## src/rtl/mux_rr_nxnbit.sv

```systemverilog
// NUM_CH-input registered arbitrating mux with valid/ready handshakes.
// Round-robin or fixed-priority grant feeding a one-stage output register.
module mux_rr_nxnbit #(
  parameter  int BUS_WIDTH = 8,
  parameter  int NUM_CH    = 4,
  parameter  int RR_MODE   = 1,
  localparam int CH_W      = $clog2(NUM_CH)
) (
  input  logic                        clk,
  input  logic                        reset_n,
  input  logic [NUM_CH*BUS_WIDTH-1:0] in_data,
  input  logic [NUM_CH-1:0]           in_valid,
  output logic [NUM_CH-1:0]           in_ready,
  output logic [BUS_WIDTH-1:0]        out_data,
  output logic [CH_W-1:0]             out_ch,
  output logic                        out_valid,
  input  logic                        out_ready
);

  logic                 r_valid;
  logic [BUS_WIDTH-1:0] r_data;
  logic [CH_W-1:0]      r_ch;
  logic [CH_W-1:0]      r_rr_ptr;

  logic                 w_load;
  logic                 w_any;
  logic                 w_accept;
  logic                 w_found;
  logic [CH_W-1:0]      w_start;
  logic [CH_W-1:0]      w_grant;
  logic [CH_W-1:0]      w_next_ptr;
  logic [CH_W:0]        w_sum;
  logic [BUS_WIDTH-1:0] w_sel;

  assign w_load   = ~r_valid | out_ready;
  assign w_any    = |in_valid;
  assign w_accept = w_load & w_any;
  assign w_start  = (RR_MODE != 0) ? r_rr_ptr : '0;

  // Scan upward from the start index, wrapping modulo NUM_CH.
  always_comb begin
    w_found = 1'b0;
    w_grant = '0;
    w_sum   = '0;
    for (int k = 0; k < NUM_CH; k++) begin
      w_sum = {1'b0, w_start} + (CH_W+1)'(k);
      if (w_sum >= (CH_W+1)'(NUM_CH))
        w_sum = w_sum - (CH_W+1)'(NUM_CH);
      if (!w_found && in_valid[w_sum[CH_W-1:0]]) begin
        w_found = 1'b1;
        w_grant = w_sum[CH_W-1:0];
      end
    end
  end

  assign w_next_ptr = (w_grant == CH_W'(NUM_CH-1)) ?
                      '0 : w_grant + 1'b1;

  assign w_sel = in_data[w_grant*BUS_WIDTH +: BUS_WIDTH];

  assign in_ready = (w_accept & reset_n) ?
                    (NUM_CH'(1) << w_grant) : '0;

  always_ff @(posedge clk or negedge reset_n) begin
    if (!reset_n) begin
      r_valid  <= 1'b0;
      r_data   <= '0;
      r_ch     <= '0;
      r_rr_ptr <= '0;
    end else if (w_accept) begin
      r_valid <= 1'b1;
      r_data  <= w_sel;
      r_ch    <= w_grant;
      if (RR_MODE != 0)
        r_rr_ptr <= w_next_ptr;
    end else if (w_load) begin
      r_valid <= 1'b0;
    end
  end

  assign out_valid = r_valid;
  assign out_data  = r_data;
  assign out_ch    = r_ch;

endmodule

```

## config.mk

```make
export PLATFORM = asap7
export DESIGN_NAME = mux_rr_nxnbit
export DESIGN_NICKNAME = d
export VERILOG_FILES = /design/src/rtl/mux_rr_nxnbit.sv
export SDC_FILE = /design/constraint.sdc
export NUM_CORES = 1
export LEC_CHECK = 0
export BUFFER_PORTS_ARGS = -buffer_cell BUFx2_ASAP7_75t_R
export CAP_MARGIN = 10
export CORE_MARGIN = 1.5
export CORE_UTILIZATION = 54
export CORNER = WC
export DETAILED_ROUTE_END_ITERATION = 8
export PLACE_DENSITY = 0.85
export SYNTH_ARGS = -nofsm -noshare
export SYNTH_HDL_FRONTEND = slang
export SYNTH_SLANG_ARGS = --single-unit
```

## constraint.sdc

```tcl
# times in ps, capacitances in fF
create_clock -name clk -period 1050 [get_ports clk]
set_clock_uncertainty 5 [all_clocks]
set_input_delay 105 -clock clk [delete_from_list [all_inputs] [get_ports clk]]
set_output_delay 105 -clock clk [all_outputs]
set_load 1 [all_outputs]
```

# == Word level (Yosys, flattened, before mapping) ==
# Cells that the tools add are included.
# totals
mem_bits_ro,0
n_memories,0
ramBits,0
output_inout_bits,15
reg_bits,13
word_cells,58
latch_bits,0
# op_classes
mul,0
div_mod_pow,0
reduce_logical,8
shifts,2
muxes,23
magnitude_cmp,8
bitwise_logic,4
addsub,8
eq_ne,1
# ops
operator,n
variable part select 32 x 6 -> 8 bit,1
2-to-1 mux 2 bit,9
"less-than comparator 2 x 3 -> 1 bit, second input constant",4
"greater-or-equal comparator 3 bit, second input constant",3
2-to-1 mux 1 bit,9
binary-select mux 1 bit (select 2 bit),4
"subtractor 2 x 1 -> 2 bit, second input constant",4
"adder 2 x 2 -> 3 bit, second input constant",2
2-to-1 mux 4 bit,1
OR reduction 4 bit,1
"<< shifter 1 x 2 -> 4 bit, first input constant",1
"adder 2 x 1 -> 3 bit, second input constant",1
"greater-or-equal comparator 2 x 3 -> 1 bit, second input constant",1
logical AND 1 bit,3
zero test 1 bit,3
"adder 2 x 1 -> 2 bit, second input constant",1
bitwise AND 1 bit,2
"== test 2 bit, second input constant",1
nonzero test 2 bit,1
NOT 1 bit,1
OR 1 bit,1

# == Logic depth before layout (Yosys ltp) ==
# Gate-level depths: netlist of run 1.
# depth
word_depth,16
depth_mapped,7
ltp_nobuf,5

# == Least setup slack after synthesis of run 1 ==
# Ideal clock, no wire load.
# synth_path
path_type,input port to output port
from,input in_valid[1]
to,output in_ready[3]
slack_ps,546.2
n_path_buf,2
stages,7
arrival_time_ps,393.8
cell_sequence,INVx1 -> AO21x1 -> AO221x1 -> BUFx3 -> BUFx3 -> OR4x1 -> INVx1
# synth_between
elab_chain_len,14
elab_cells_between_ends,26
cone_classes,1 x shift; 16 x mux; 2 x bitwise; 7 x reduce/logical
# synth_lines
item,line_no,rtl
from (decl),12,"input logic [NUM_CH-1:0] in_valid,"
binary-select mux 1 bit (select 2 bit),49,if (!w_found && in_valid[w_sum[CH_W-1:0]]) begin
2-to-1 mux 1 bit (implied by the code),49,
2-to-1 mux 1 bit,49,
zero test 1 bit,49,
logical AND 1 bit,49,
2-to-1 mux 1 bit,49,
zero test 1 bit,49,
logical AND 1 bit,49,
2-to-1 mux 1 bit,49,
zero test 1 bit,49,
logical AND 1 bit,49,
2-to-1 mux 2 bit,49,
<< shifter 1 x 2 -> 4 bit,62,(NUM_CH'(1) << w_grant) : '0;
2-to-1 mux 4 bit *,61,assign in_ready = (w_accept & reset_n) ?
to (decl),13,"output logic [NUM_CH-1:0] in_ready,"
# Every way passes the cells marked *; elsewhere a longest branch is shown, timed or not. The select of a mux whose other input is x is not followed.

# == Worst setup path in the final report of run 1 ==
# layout_path
from,register r_rr_ptr[1]
to,output in_ready[3]
# layout_between
elab_chain_len,16
elab_cells_between_ends,38
cone_classes,7 x add/sub; 4 x order compare; 1 x shift; 20 x mux; 6 x reduce/logical
# layout_lines
item,line_no,rtl
from (decl),23,logic [CH_W-1:0] r_rr_ptr;
from (signal assigned),75,r_rr_ptr <= w_next_ptr;
branches (longest 13 deep; another with adder 2 x 1 -> 3 bit),--,
2-to-1 mux 2 bit *,49,
<< shifter 1 x 2 -> 4 bit *,62,
2-to-1 mux 4 bit *,61,
# Every way passes the cells marked *. The select of a mux whose other input is x is not followed.

==> results.md, run 1 <==
- Maximum vdd drop: 0.00213 V
- Longest Clk Path Bufs: 2
- P_sw: roughly 0.000025 W
- Switch share: 0.377
- Vias in the first global route: 1,499
- Area Overhead vs Synth: 29.3%
- Hold-fix buffers, CTS: 0
- Dominant synthesized flop cell: DFFASRHQNx1
- Yosys warns: 1
- Drt via density: 6.29
- Post-route minimum period: ~700 ps
- # rows: 20
- Die W: approximately 8.7 um
- Fraction of registers with async set/reset: 1.00
- CTS root buf: BUFx2
- Final worst-path cycle share: 0.650
- Hold Crit Class: in -> async
- CTS Sinks: 13
- Worst slew pin tran: about 200 ps
- Setup Fix Bufs, Post-CTS: 0
- Antenna-violating nets left: 0
- Leak: between 200 and 250 nW
- I/O Pins: 54
- DPL Wire Length: around 340 um
- Core Area: 30.3 um2
- Synth Register Bits: 13
- CP Launch Type: flop
- Fin area: between 20 and 25 um2
- Remaining DRCs: 0
- Critical path data required time: ~940 ps
- H-tree depth: 1
- Cell Int Power: roughly 0.000041 W
- Starting DRT DRC Count: 49
- PortBufs: 53
- Syn avg cell area: 0.119 um2
- TritonCTS Buffers: 3
- Max Cap Viol: 0
- TNS Setup: 0 ps
- Share of cells above drive strength 1: 0.493
- Fillers: between 150 and 200
- Gate power share: 0.516
- WL/cell: roughly 1.7 um
- Slew Limit Fails: 0
- Total GRT Usage: 0.0662
- Reg power frac: 0.344
- Final setup fails: 0
- Die area: around 75 um2
- Peak Freq: about 1500 MHz
- WP data arrival: around 570 ps
- Vias: 1,528
- CTS tree: done
- RSZ-0062 raised after global routing: no
- Worst slew margin: 0.369
- Crit. End Element: output port
- Worst-path clk slew: 41 ps
- Ant diodes: 0
- Later-pin clock latency in the skew report: just over 60 ps
- First-pass GRT wire length: 660 um
- Area post-placement: between 20 and 25 um2
- Share of the yosys chip area belonging to registers: 0.285
- Final hold violation count: 0
- PD cells: about 3000 nW/um2
- Nets: 243
- Crit path max fanout: 29
- Routability cong.: between 0.5 and 0.6
- Netlist Area Pre-Place: roughly 17 um2
- Routed wire length: around 400 um
- Clk network pwr share: 0.140
- Status: finished, final reports clean
- Setup CP Type: reg -> out
- Distinct cell type count after synthesis: 24
- Initial Util: 0.570
- DRT Pass-1 Iters: 3
- Largest net degree at the start of global routing: 30
- Die height: between 8 and 9 um
- Post-CTS Resized: 0
- Synthesized instance count: between 100 and 150
- Total grt overflow: 0
- Hold WS: 40.7 ps
synth_stat cells (all sizes together) (2+ instances only):
cell       instances  share of area
AOI221             7          0.083
INV               32          0.081
AND2              17          0.086
AO221              6          0.051
NAND2             10          0.051
OA211             13          0.088
AND3               2          0.010
AO21               6          0.030
OAI21              8          0.054
OA21               3          0.018
OR4                3          0.019
BUF               12          0.056
AND4               5          0.034
DFFASRHQN         13           0.28
OR3                2          0.010
final timing paths:
check / start / endpoint / slack (ps) / cells after the start
setup / recovery: r_rr_ptr[1]$_DFFE_PN0P_ / in_ready[3] / 368 / 7
hold / removal: reset_n / out_ch[1]$_DFFE_PN0P_ / 41 / 1
hold reg to reg: out_ch[0]$_DFFE_PN0P_ / out_ch[0]$_DFFE_PN0P_ / 78 / 1
min in group clk: in_data[6] / out_data[6]$_DFFE_PN0P_ / 73 / 3
max in group asynchronous: reset_n / out_data[5]$_DFFE_PN0P_ / 965 / 1
setup reg to reg: r_rr_ptr[1]$_DFFE_PN0P_ / out_data[5]$_DFFE_PN0P_ / 500 / 6
critical path, stage by stage, from the launching register on:
cell and delay (ps):
DFFASRHQNx1 153, AND2x2 60, AO21x1 52, AO221x1 51, BUFx2 78, OR4x1 71
INVx1 15, BUFx2 28
kinds of logic after synthesis:
kind of cell / Yosys count / share of synthesized area
buf+inv: 44 / 0.137
other cells: 1 / 0.00253
xor+xnor: 1 / 0.00927
simple gates: 41 / 0.221
flops: 13 / 0.285
compound gates: 45 / 0.345
layer usage:
layer | global-route usage | part of all wire | routed length [um] | vias up
M7 | 0 | 0 | 0 | -
M5 | 0.0518 | 0.12 | 49 | 0
M3 | 0.130 | 0.48 | 193 | 114
M1 | - | - | - | 601
M2 | 0.124 | 0.29 | 118 | 773
M6 | 0 | 0 | 0 | 0
M4 | 0.0204 | 0.10 | 42 | 40
placed cells by master (no fill, tap or decap):
cell / count
BUFx2: 57
OR4x2: 1
AOI22x1: 1
OR3x1: 2
AO221x1: 6
OR2x2: 1
AO31x2: 1
BUFx10: 1
TIEHIx1: 13
AND3x1: 2
OA211x2: 13
DFFASRHQNx1: 13
OR4x1: 2
INVx1: 32
OA21x2: 3
AND5x1: 1
AOI221x1: 7
XOR2x2: 1
NAND2x1: 10
OAI21x1: 8
AO21x1: 6
AND2x2: 17
AND4x2: 5
per-stage QoR:
| step | setup slack [ps] | total power, W | util | instances |
|---|---|---|---|---|
| after floorplan | 546 | 0.0000518 | - | 157 |
| after global placement | 455 | 0.0000572 | 0.724 | 239 |
| after detailed placement | 446 | 0.0000581 | 0.724 | 239 |
| after CTS | 369 | 0.0000672 | 0.738 | 243 |
| after global routing | 352 | 0.0000698 | 0.738 | 243 |
| final | 368 | 0.0000669 | 0.738 | 243 |
area by class of cell:
type	instances	area (um2)	area share
Clock buffer	4	0.423	0.0189
Inverter	32	1.40	0.0626
Multi-Input combinational cell	87	9.94	0.445
Sequential cell	13	4.93	0.220
Tap cell	40	1.17	0.0522
Tie cell	13	0.569	0.0254
Timing Repair Buffer	54	3.94	0.176
power groups by stage:
stage,Sequential (W),Clock (W),Combinational [W]
final,0.0000231,0.00000936,0.0000345
after floorplan,0.0000209,0,0.0000309
after CTS,0.0000230,0.00000938,0.0000348
after global placement,0.0000230,0,0.0000342
after global routing,0.0000234,0.00000993,0.0000364
after detailed placement,0.0000233,0,0.0000347
state kept, by name, indices dropped and copies added, names as in the netlist:
name       cells
out_data       8
r_rr_ptr       2
out_ch         2
out_valid      1
Power figures use the tool's default switching activity.
==> run 2: changes to the inputs <==
--- a/config.mk
+++ b/config.mk
@@ -5,13 +5,14 @@
 export SDC_FILE = /design/constraint.sdc
 export NUM_CORES = 1
 export LEC_CHECK = 0
+export ABC_AREA = 1
 export BUFFER_PORTS_ARGS = -buffer_cell BUFx2_ASAP7_75t_R
 export CAP_MARGIN = 10
 export CORE_MARGIN = 1.5
-export CORE_UTILIZATION = 54
+export CORE_UTILIZATION = 53
 export CORNER = WC
 export DETAILED_ROUTE_END_ITERATION = 8
-export PLACE_DENSITY = 0.85
+export PLACE_DENSITY = 0.8
 export SYNTH_ARGS = -nofsm -noshare
 export SYNTH_HDL_FRONTEND = slang
 export SYNTH_SLANG_ARGS = --single-unit
==> constraint.sdc (replaced) <==
# times in ps, capacitances in fF
create_clock -name clk -period 660 [get_ports clk]
set_clock_uncertainty 5 [all_clocks]
set_input_delay 66 -clock clk [delete_from_list [all_inputs] [get_ports clk]]
set_output_delay 66 -clock clk [all_outputs]
set_load 1 [all_outputs]
==> results.md, run 2 <==
- Worst-path clk slew: 37 ps (was 41 ps)
- Later-pin clock latency in the skew report: 60 ps (was 62 ps)
- Dominant synthesized flop cell: DFFASRHQNx1 (unchanged)
- Setup CP Type: reg -> out (unchanged)
- Cell taking the most area after synthesis: DFFASRHQNx1 (unchanged)
- Hold Crit Class: in -> async (unchanged)
- Netlist Area Pre-Place: 23.1 um2 (was 17.3 um2)
- Final Worst Setup Slack: 21.6 ps (was 368 ps)
- Initial Util: 0.541 (was 0.570)
- Starting DRT DRC Count: 21 (was 49)
- Area Overhead vs Synth: 25.6% (was 29.3%)
- Ant diodes: 0 (unchanged)
- Status: finished, final reports clean (unchanged)
- Crit path max fanout: 4 (was 29)
- Total GRT Usage: 0.0669 (was 0.0662)
- Commonest non-fill, non-tap cells in the layout: BUFx2 (65), AOI21x1 (30), NAND2x1 (29) (was BUFx2 (57), INVx1 (32), AND2x2 (17))
- FF-to-FF End: out_data[5]$_DFFE_PN0P_ (unchanged)
- Reg2reg path depth: 12 (was 6)
- Worst slew margin: 0.447 (was 0.369)
- DRT Pass-1 Iters: 2 (was 3)
- Peak Freq: roughly 1600 MHz
- Synthesized instance count: 192 (was 145)
- Pre-CTS WS: 38.3 ps (was 446 ps)
- DPL Wire Length: 413 um (was 342 um)
- Antenna-violating nets left: 0 (unchanged)
- Vias: 1,861 (was 1,528)
- R2r setup slk: 72 ps (was 500 ps)
- TritonCTS Buffers: 3 (unchanged)
- # rows: 24 (was 20)
- Die area: 92.2 um2 (was 75.0 um2)
- WP data arrival: 567 ps (was 572 ps)
- PortBufs: 53 (unchanged)
- Die W: 9.60 um (was 8.66 um)
- Critical path data required time: 589 ps (was 940 ps)
- Final worst-path cycle share: 0.967
- Fraction of registers with async set/reset: 1.00 (unchanged)
- Longest Clk Path Bufs: 2 (unchanged)
- Remaining DRCs: 0 (unchanged)
- Total grt overflow: 0 (unchanged)
- I/O Pins: 54 (unchanged)
- Max FFs per register: 8 (unchanged)
- Final hold violation count: 0 (unchanged)
- H-tree depth: 1 (unchanged)
- CP Launch Type: flop (unchanged)
- Top cells by area, synth: DFFASRHQNx1 (21%), AOI21x1 (15%), NAND2x1 (11%), NAND3x1 (10%), NOR2x1 (10%) (was DFFASRHQNx1 (28%), OA211x2 (8.8%), AND2x2 (8.6%), AOI221x1 (8.3%), INVx1 (8.1%))
- Distinct cell type count after synthesis: 27 (was 24)
- Vias in the first global route: 1,829 (was 1,499)
- Post-route minimum period: approximately 640 ps
- Routability cong.: 0.496 (was 0.507)
- Hold-fix buffers, CTS: 0 (unchanged)
- Drt via density: 6.00 (was 6.29)
- Commonest non-fill, non-tap cell in the layout: BUFx2 (unchanged)
- Final setup fails: 0 (unchanged)
- Post-synth top cells: AOI21x1 (30), NAND2x1 (30), NOR2x1 (27) (was INVx1 (32), AND2x2 (17), DFFASRHQNx1 (13), OA211x2 (13), NAND2x1 (10))
- Share of the synthesized area in the top cell type: 0.213 (was 0.285)
- Share of cells above drive strength 1: 0.324 (was 0.493)
- WL/cell: 1.59 um (was 1.66 um)
- Crit. End Element: output port (unchanged)
- CTS tree: done (unchanged)
- Worst slew pin tran: 177 ps (was 202 ps)
- First-pass GRT wire length: 800 um (was 660 um)
- Yosys warns: 1 (unchanged)
- Die height: 9.60 um (was 8.66 um)
- CTS root buf: BUFx2 (unchanged)
- Core Area: 42.7 um2 (was 30.3 um2)
- Synth Register Bits: 13 (unchanged)
- Routed wire length: 493 um (was 404 um)
- Syn avg cell area: 0.120 um2 (was 0.119 um2)
- CTS Sinks: 13 (unchanged)
- Slew Limit Fails: 0 (unchanged)
- Largest net degree at the start of global routing: 24 (was 30)
- Max Cap Viol: 0 (unchanged)
- Share of the yosys chip area belonging to registers: 0.213 (was 0.285)
- Nets: 302 (was 243)
- R2r startpoint: r_rr_ptr[0]$_DFFE_PN0P_ (was r_rr_ptr[1]$_DFFE_PN0P_)
## run 2: worst max path at each step
stage                            start                       to  cells past startpoint
2_1_floorplan  r_rr_ptr[0]$_DFFE_PN0P_              in_ready[0]                     11
3_3_place_gp   r_rr_ptr[0]$_DFFE_PN0P_  out_data[5]$_DFFE_PN0P_                     12
3_5_place_dp   r_rr_ptr[0]$_DFFE_PN0P_  out_data[5]$_DFFE_PN0P_                     12
4_1_cts        r_rr_ptr[0]$_DFFE_PN0P_              in_ready[0]                     12
5_1_grt        r_rr_ptr[0]$_DFFE_PN0P_              in_ready[0]                     11
6_report       r_rr_ptr[0]$_DFFE_PN0P_              in_ready[0]                     11
## run 2: routing by layer
layer,up-vias,share of wire,global-route usage,wire [um]
M4,35,0.10,0.0168,51
M1,748,-,-,-
M5,0,0.077,0.0339,38
M2,975,0.36,0.155,179
M6,0,0,0,0
M3,103,0.45,0.122,223
M7,-,0,0,0
## run 2: worst max-delay path, cell delays in order (launching register included)
cell and delay, ps:
DFFASRHQNx1 102, BUFx3 41, BUFx2 39, XOR2x2 66, NAND2x1 20, NAND2x1 36
NOR2x2 31, NAND3x1 37, NAND2x2 34, NOR2x2 27, AND3x2 42, BUFx2 29
## run 2: area by class of cell
class	count	area, um2
clock buffer	4	0.292
fill	259	13.7
inverter	24	1.12
multi-input combinational	144	16.0
sequential	13	4.93
tap	48	1.40
tie	13	0.569
timing repair buffer	64	4.77
## run 2: kinds of logic after synthesis
logic type / Yosys count / share of synthesized area
flip-flops: 13 / 0.213
AND/OR/NAND/NOR: 87 / 0.401
AO/OA/AOI/OAI: 55 / 0.273
buffers and inverters: 34 / 0.0972
other: 1 / 0.00189
XOR/XNOR: 2 / 0.0139
## run 2: per-stage QoR
stage	TNS (ps)	std cells	hold slack, ps	area, um2	utilization
6_report	0	310	6.21	29.0	0.680
5_1_grt	-0.622	310	5.84	29.0	0.680
4_1_cts	0	308	5.61	28.8	0.675
3_5_place_dp	0	302	80.6	28.4	0.664
3_3_place_gp	0	302	79.8	28.4	0.664
2_1_floorplan	0	204	32.8	23.6	-
## run 2: timing repair
action	in CTS	in global routing
setup buffers	2	2
pin swaps	0	1
resized for setup	0	2
gates cloned	0	0
endpoints found under the setup margin	4	1
Power of run 2 is left out: the tool's default activity adds up to more than one toggle a clock period on the data nets, which glitch-free logic cannot reach.
==> run 3: changes to the inputs <==
--- a/config.mk
+++ b/config.mk
@@ -12,7 +12,7 @@
 export CORE_UTILIZATION = 53
 export CORNER = WC
 export DETAILED_ROUTE_END_ITERATION = 8
-export PLACE_DENSITY = 0.8
+export PLACE_DENSITY = 0.82
 export SYNTH_ARGS = -nofsm -noshare
 export SYNTH_HDL_FRONTEND = slang
 export SYNTH_SLANG_ARGS = --single-unit
==> results.md, run 3 (same netlist as run 2, synthesis figures left out) <==
- Hold Crit Class: in -> async (unchanged)
- Vias: 1,791 (was 1,861)
- Setup CP Type: reg -> out (unchanged)
- CTS tree: done (unchanged)
- Longest Clk Path Bufs: 2 (unchanged)
- I/O Pins: 54 (unchanged)
- Final hold violation count: 0 (unchanged)
- TritonCTS Buffers: 3 (unchanged)
- Total GRT Usage: 0.0654 (was 0.0669)
- Critical path data required time: 589 ps (about the same)
- Worst-path clk slew: 36 ps (was 37 ps)
- Worst-path cell chain: BUFx4f -> NAND2x1 -> AOI21x1 -> NOR2x2 -> NAND2x1 -> INVx2 -> OAI21x1 -> NAND2x2 -> INVx2 -> NOR2x2 -> AND3x2 -> BUFx2 (was BUFx3 -> BUFx2 -> XOR2x2 -> NAND2x1 -> NAND2x1 -> NOR2x2 -> NAND3x1 -> NAND2x2 -> NOR2x2 -> AND3x2 -> BUFx2)
- Die W: 9.60 um (unchanged)
- Commonest non-fill, non-tap cell in the layout: BUFx2 (unchanged)
- Drt via density: 5.85 (was 6.00)
- Hold WS: 4.62 ps (was 6.21 ps)
- Area Overhead vs Synth: 24.4% (was 25.6%)
- CP Launch Type: flop (unchanged)
- CTS root buf: BUFx2 (unchanged)
- WL/cell: 1.54 um (was 1.59 um)
- Initial Util: 0.541 (unchanged)
- Later-pin clock latency in the skew report: 60 ps (about the same)
- DRT Pass-1 Iters: 2 (unchanged)
- Core Area: 42.7 um2 (unchanged)
- Max FFs per register: 8 (unchanged)
- DPL Wire Length: 396 um (was 413 um)
- Final setup fails: 0 (unchanged)
- Max Cap Viol: 0 (unchanged)
- Total grt overflow: 0 (unchanged)
- Crit. End Element: output port (unchanged)
- Peak Freq: 1580 MHz (was 1570 MHz)
- Hold-fix buffers, CTS: 0 (unchanged)
- Worst slew pin tran: 220 ps (was 177 ps)
- Slowest cell on crit path: DFFASRHQNx1 (unchanged)
- CTS Sinks: 13 (unchanged)
- Final Worst Setup Slack: 26.1 ps (was 21.6 ps)
- Die area: 92.2 um2 (unchanged)
- Slew Limit Fails: 0 (unchanged)
- CP max stage delay: 105 ps (was 102 ps)
- Starting DRT DRC Count: 37 (was 21)
- Nets: 298 (was 302)
- Worst slew margin: 0.312 (was 0.447)
- Remaining DRCs: 0 (unchanged)
- PortBufs: 53 (unchanged)
- Routed wire length: 472 um (was 493 um)
- Routability cong.: 0.489 (was 0.496)
- First-pass GRT wire length: 782 um (was 800 um)
- Commonest non-fill, non-tap cells in the layout: BUFx2 (61), NAND2x1 (30), AOI21x1 (30) (was BUFx2 (65), AOI21x1 (30), NAND2x1 (29))
- H-tree depth: 1 (unchanged)
- Post-route minimum period: 634 ps (was 638 ps)
- # rows: 24 (unchanged)
- Final worst-path cycle share: 0.961 (was 0.967)
- WP data arrival: 563 ps (was 567 ps)
- Die height: 9.60 um (unchanged)
- Crit path max fanout: 12 (was 4)
- Ant diodes: 0 (unchanged)
- Antenna-violating nets left: 0 (unchanged)
- Pre-CTS WS: 59.4 ps (was 38.3 ps)
- Vias in the first global route: 1,786 (was 1,829)
- Share of cells above drive strength 1: 0.310 (was 0.324)
- Status: finished, final reports clean (unchanged)
- Largest net degree at the start of global routing: 24 (unchanged)
-- run 3: changes by cell type in the layout (fill, tap and decap cells not counted) --
cell,change
BUFx2,-4
AND2x2,-1
AND2x6,+1
BUFx4f,+1
NAND2x1,+1
NAND2x2,-1
BUFx6f,-1
-- run 3: per-layer routing --
layer	share of wire	vias up	routed length (um)	global-route usage
M3	0.47	98	220	0.129
M2	0.35	919	166	0.138
M6	0	0	0	0
M4	0.095	34	45	0.0190
M7	0	-	0	0
M5	0.083	0	39	0.0315
M1	-	740	-	-
-- run 3: path summary, 6_finish.rpt --
path,startpoint,endpoint,slack [ps],depth (start not counted)
hold / removal,reset_n,out_data[0]$_DFFE_PN0P_,5,1
setup / recovery,r_rr_ptr[0]$_DFFE_PN0P_,in_ready[0],26,12
setup reg to reg,r_rr_ptr[0]$_DFFE_PN0P_,out_data[7]$_DFFE_PN0P_,71,13
max in group asynchronous,reset_n,r_rr_ptr[1]$_DFFE_PN0P_,612,1
hold reg to reg,out_ch[0]$_DFFE_PN0P_,out_ch[0]$_DFFE_PN0P_,81,1
min in group clk,out_ready,out_valid$_DFFE_PN0P_,9,2
-- run 3: worst max-delay path, delay by kind of cell, from the launching register on --
| kind | cells | cell delay [ps] |
|---|---|---|
| AND/OR/NAND/NOR | 6 | 212 |
| flip-flops | 1 | 105 |
| buffers and inverters | 4 | 127 |
| AO/OA/AOI/OAI | 2 | 55 |
-- run 3: cell type report --
type / count / area, um2
clock buffer: 4 / 0.292
multi-input combinational: 144 / 16.0
tie: 13 / 0.569
fill: 252 / 14.0
tap: 48 / 1.40
inverter: 24 / 1.12
sequential: 13 / 4.93
timing repair buffer: 60 / 4.45
-- run 3: stage by stage --
stage | TNS [ps] | std cells | instance area (um2) | utilization
final | 0 | 306 | 28.7 | 0.673
after global routing | -1.23 | 306 | 28.7 | 0.673
after CTS | 0 | 304 | 28.5 | 0.668
after detailed placement | 0 | 300 | 28.2 | 0.660
after global placement | 0 | 300 | 28.2 | 0.660
after floorplan | 0 | 204 | 23.6 | -
-- run 3: repair_timing --
action                     4_1_cts  5_1_grt
pin swaps                        0        2
setup buffers                    0        2
resized for setup                1        2
setup endpoints to repair        2        3
Power of run 3 is left out for the same reason.
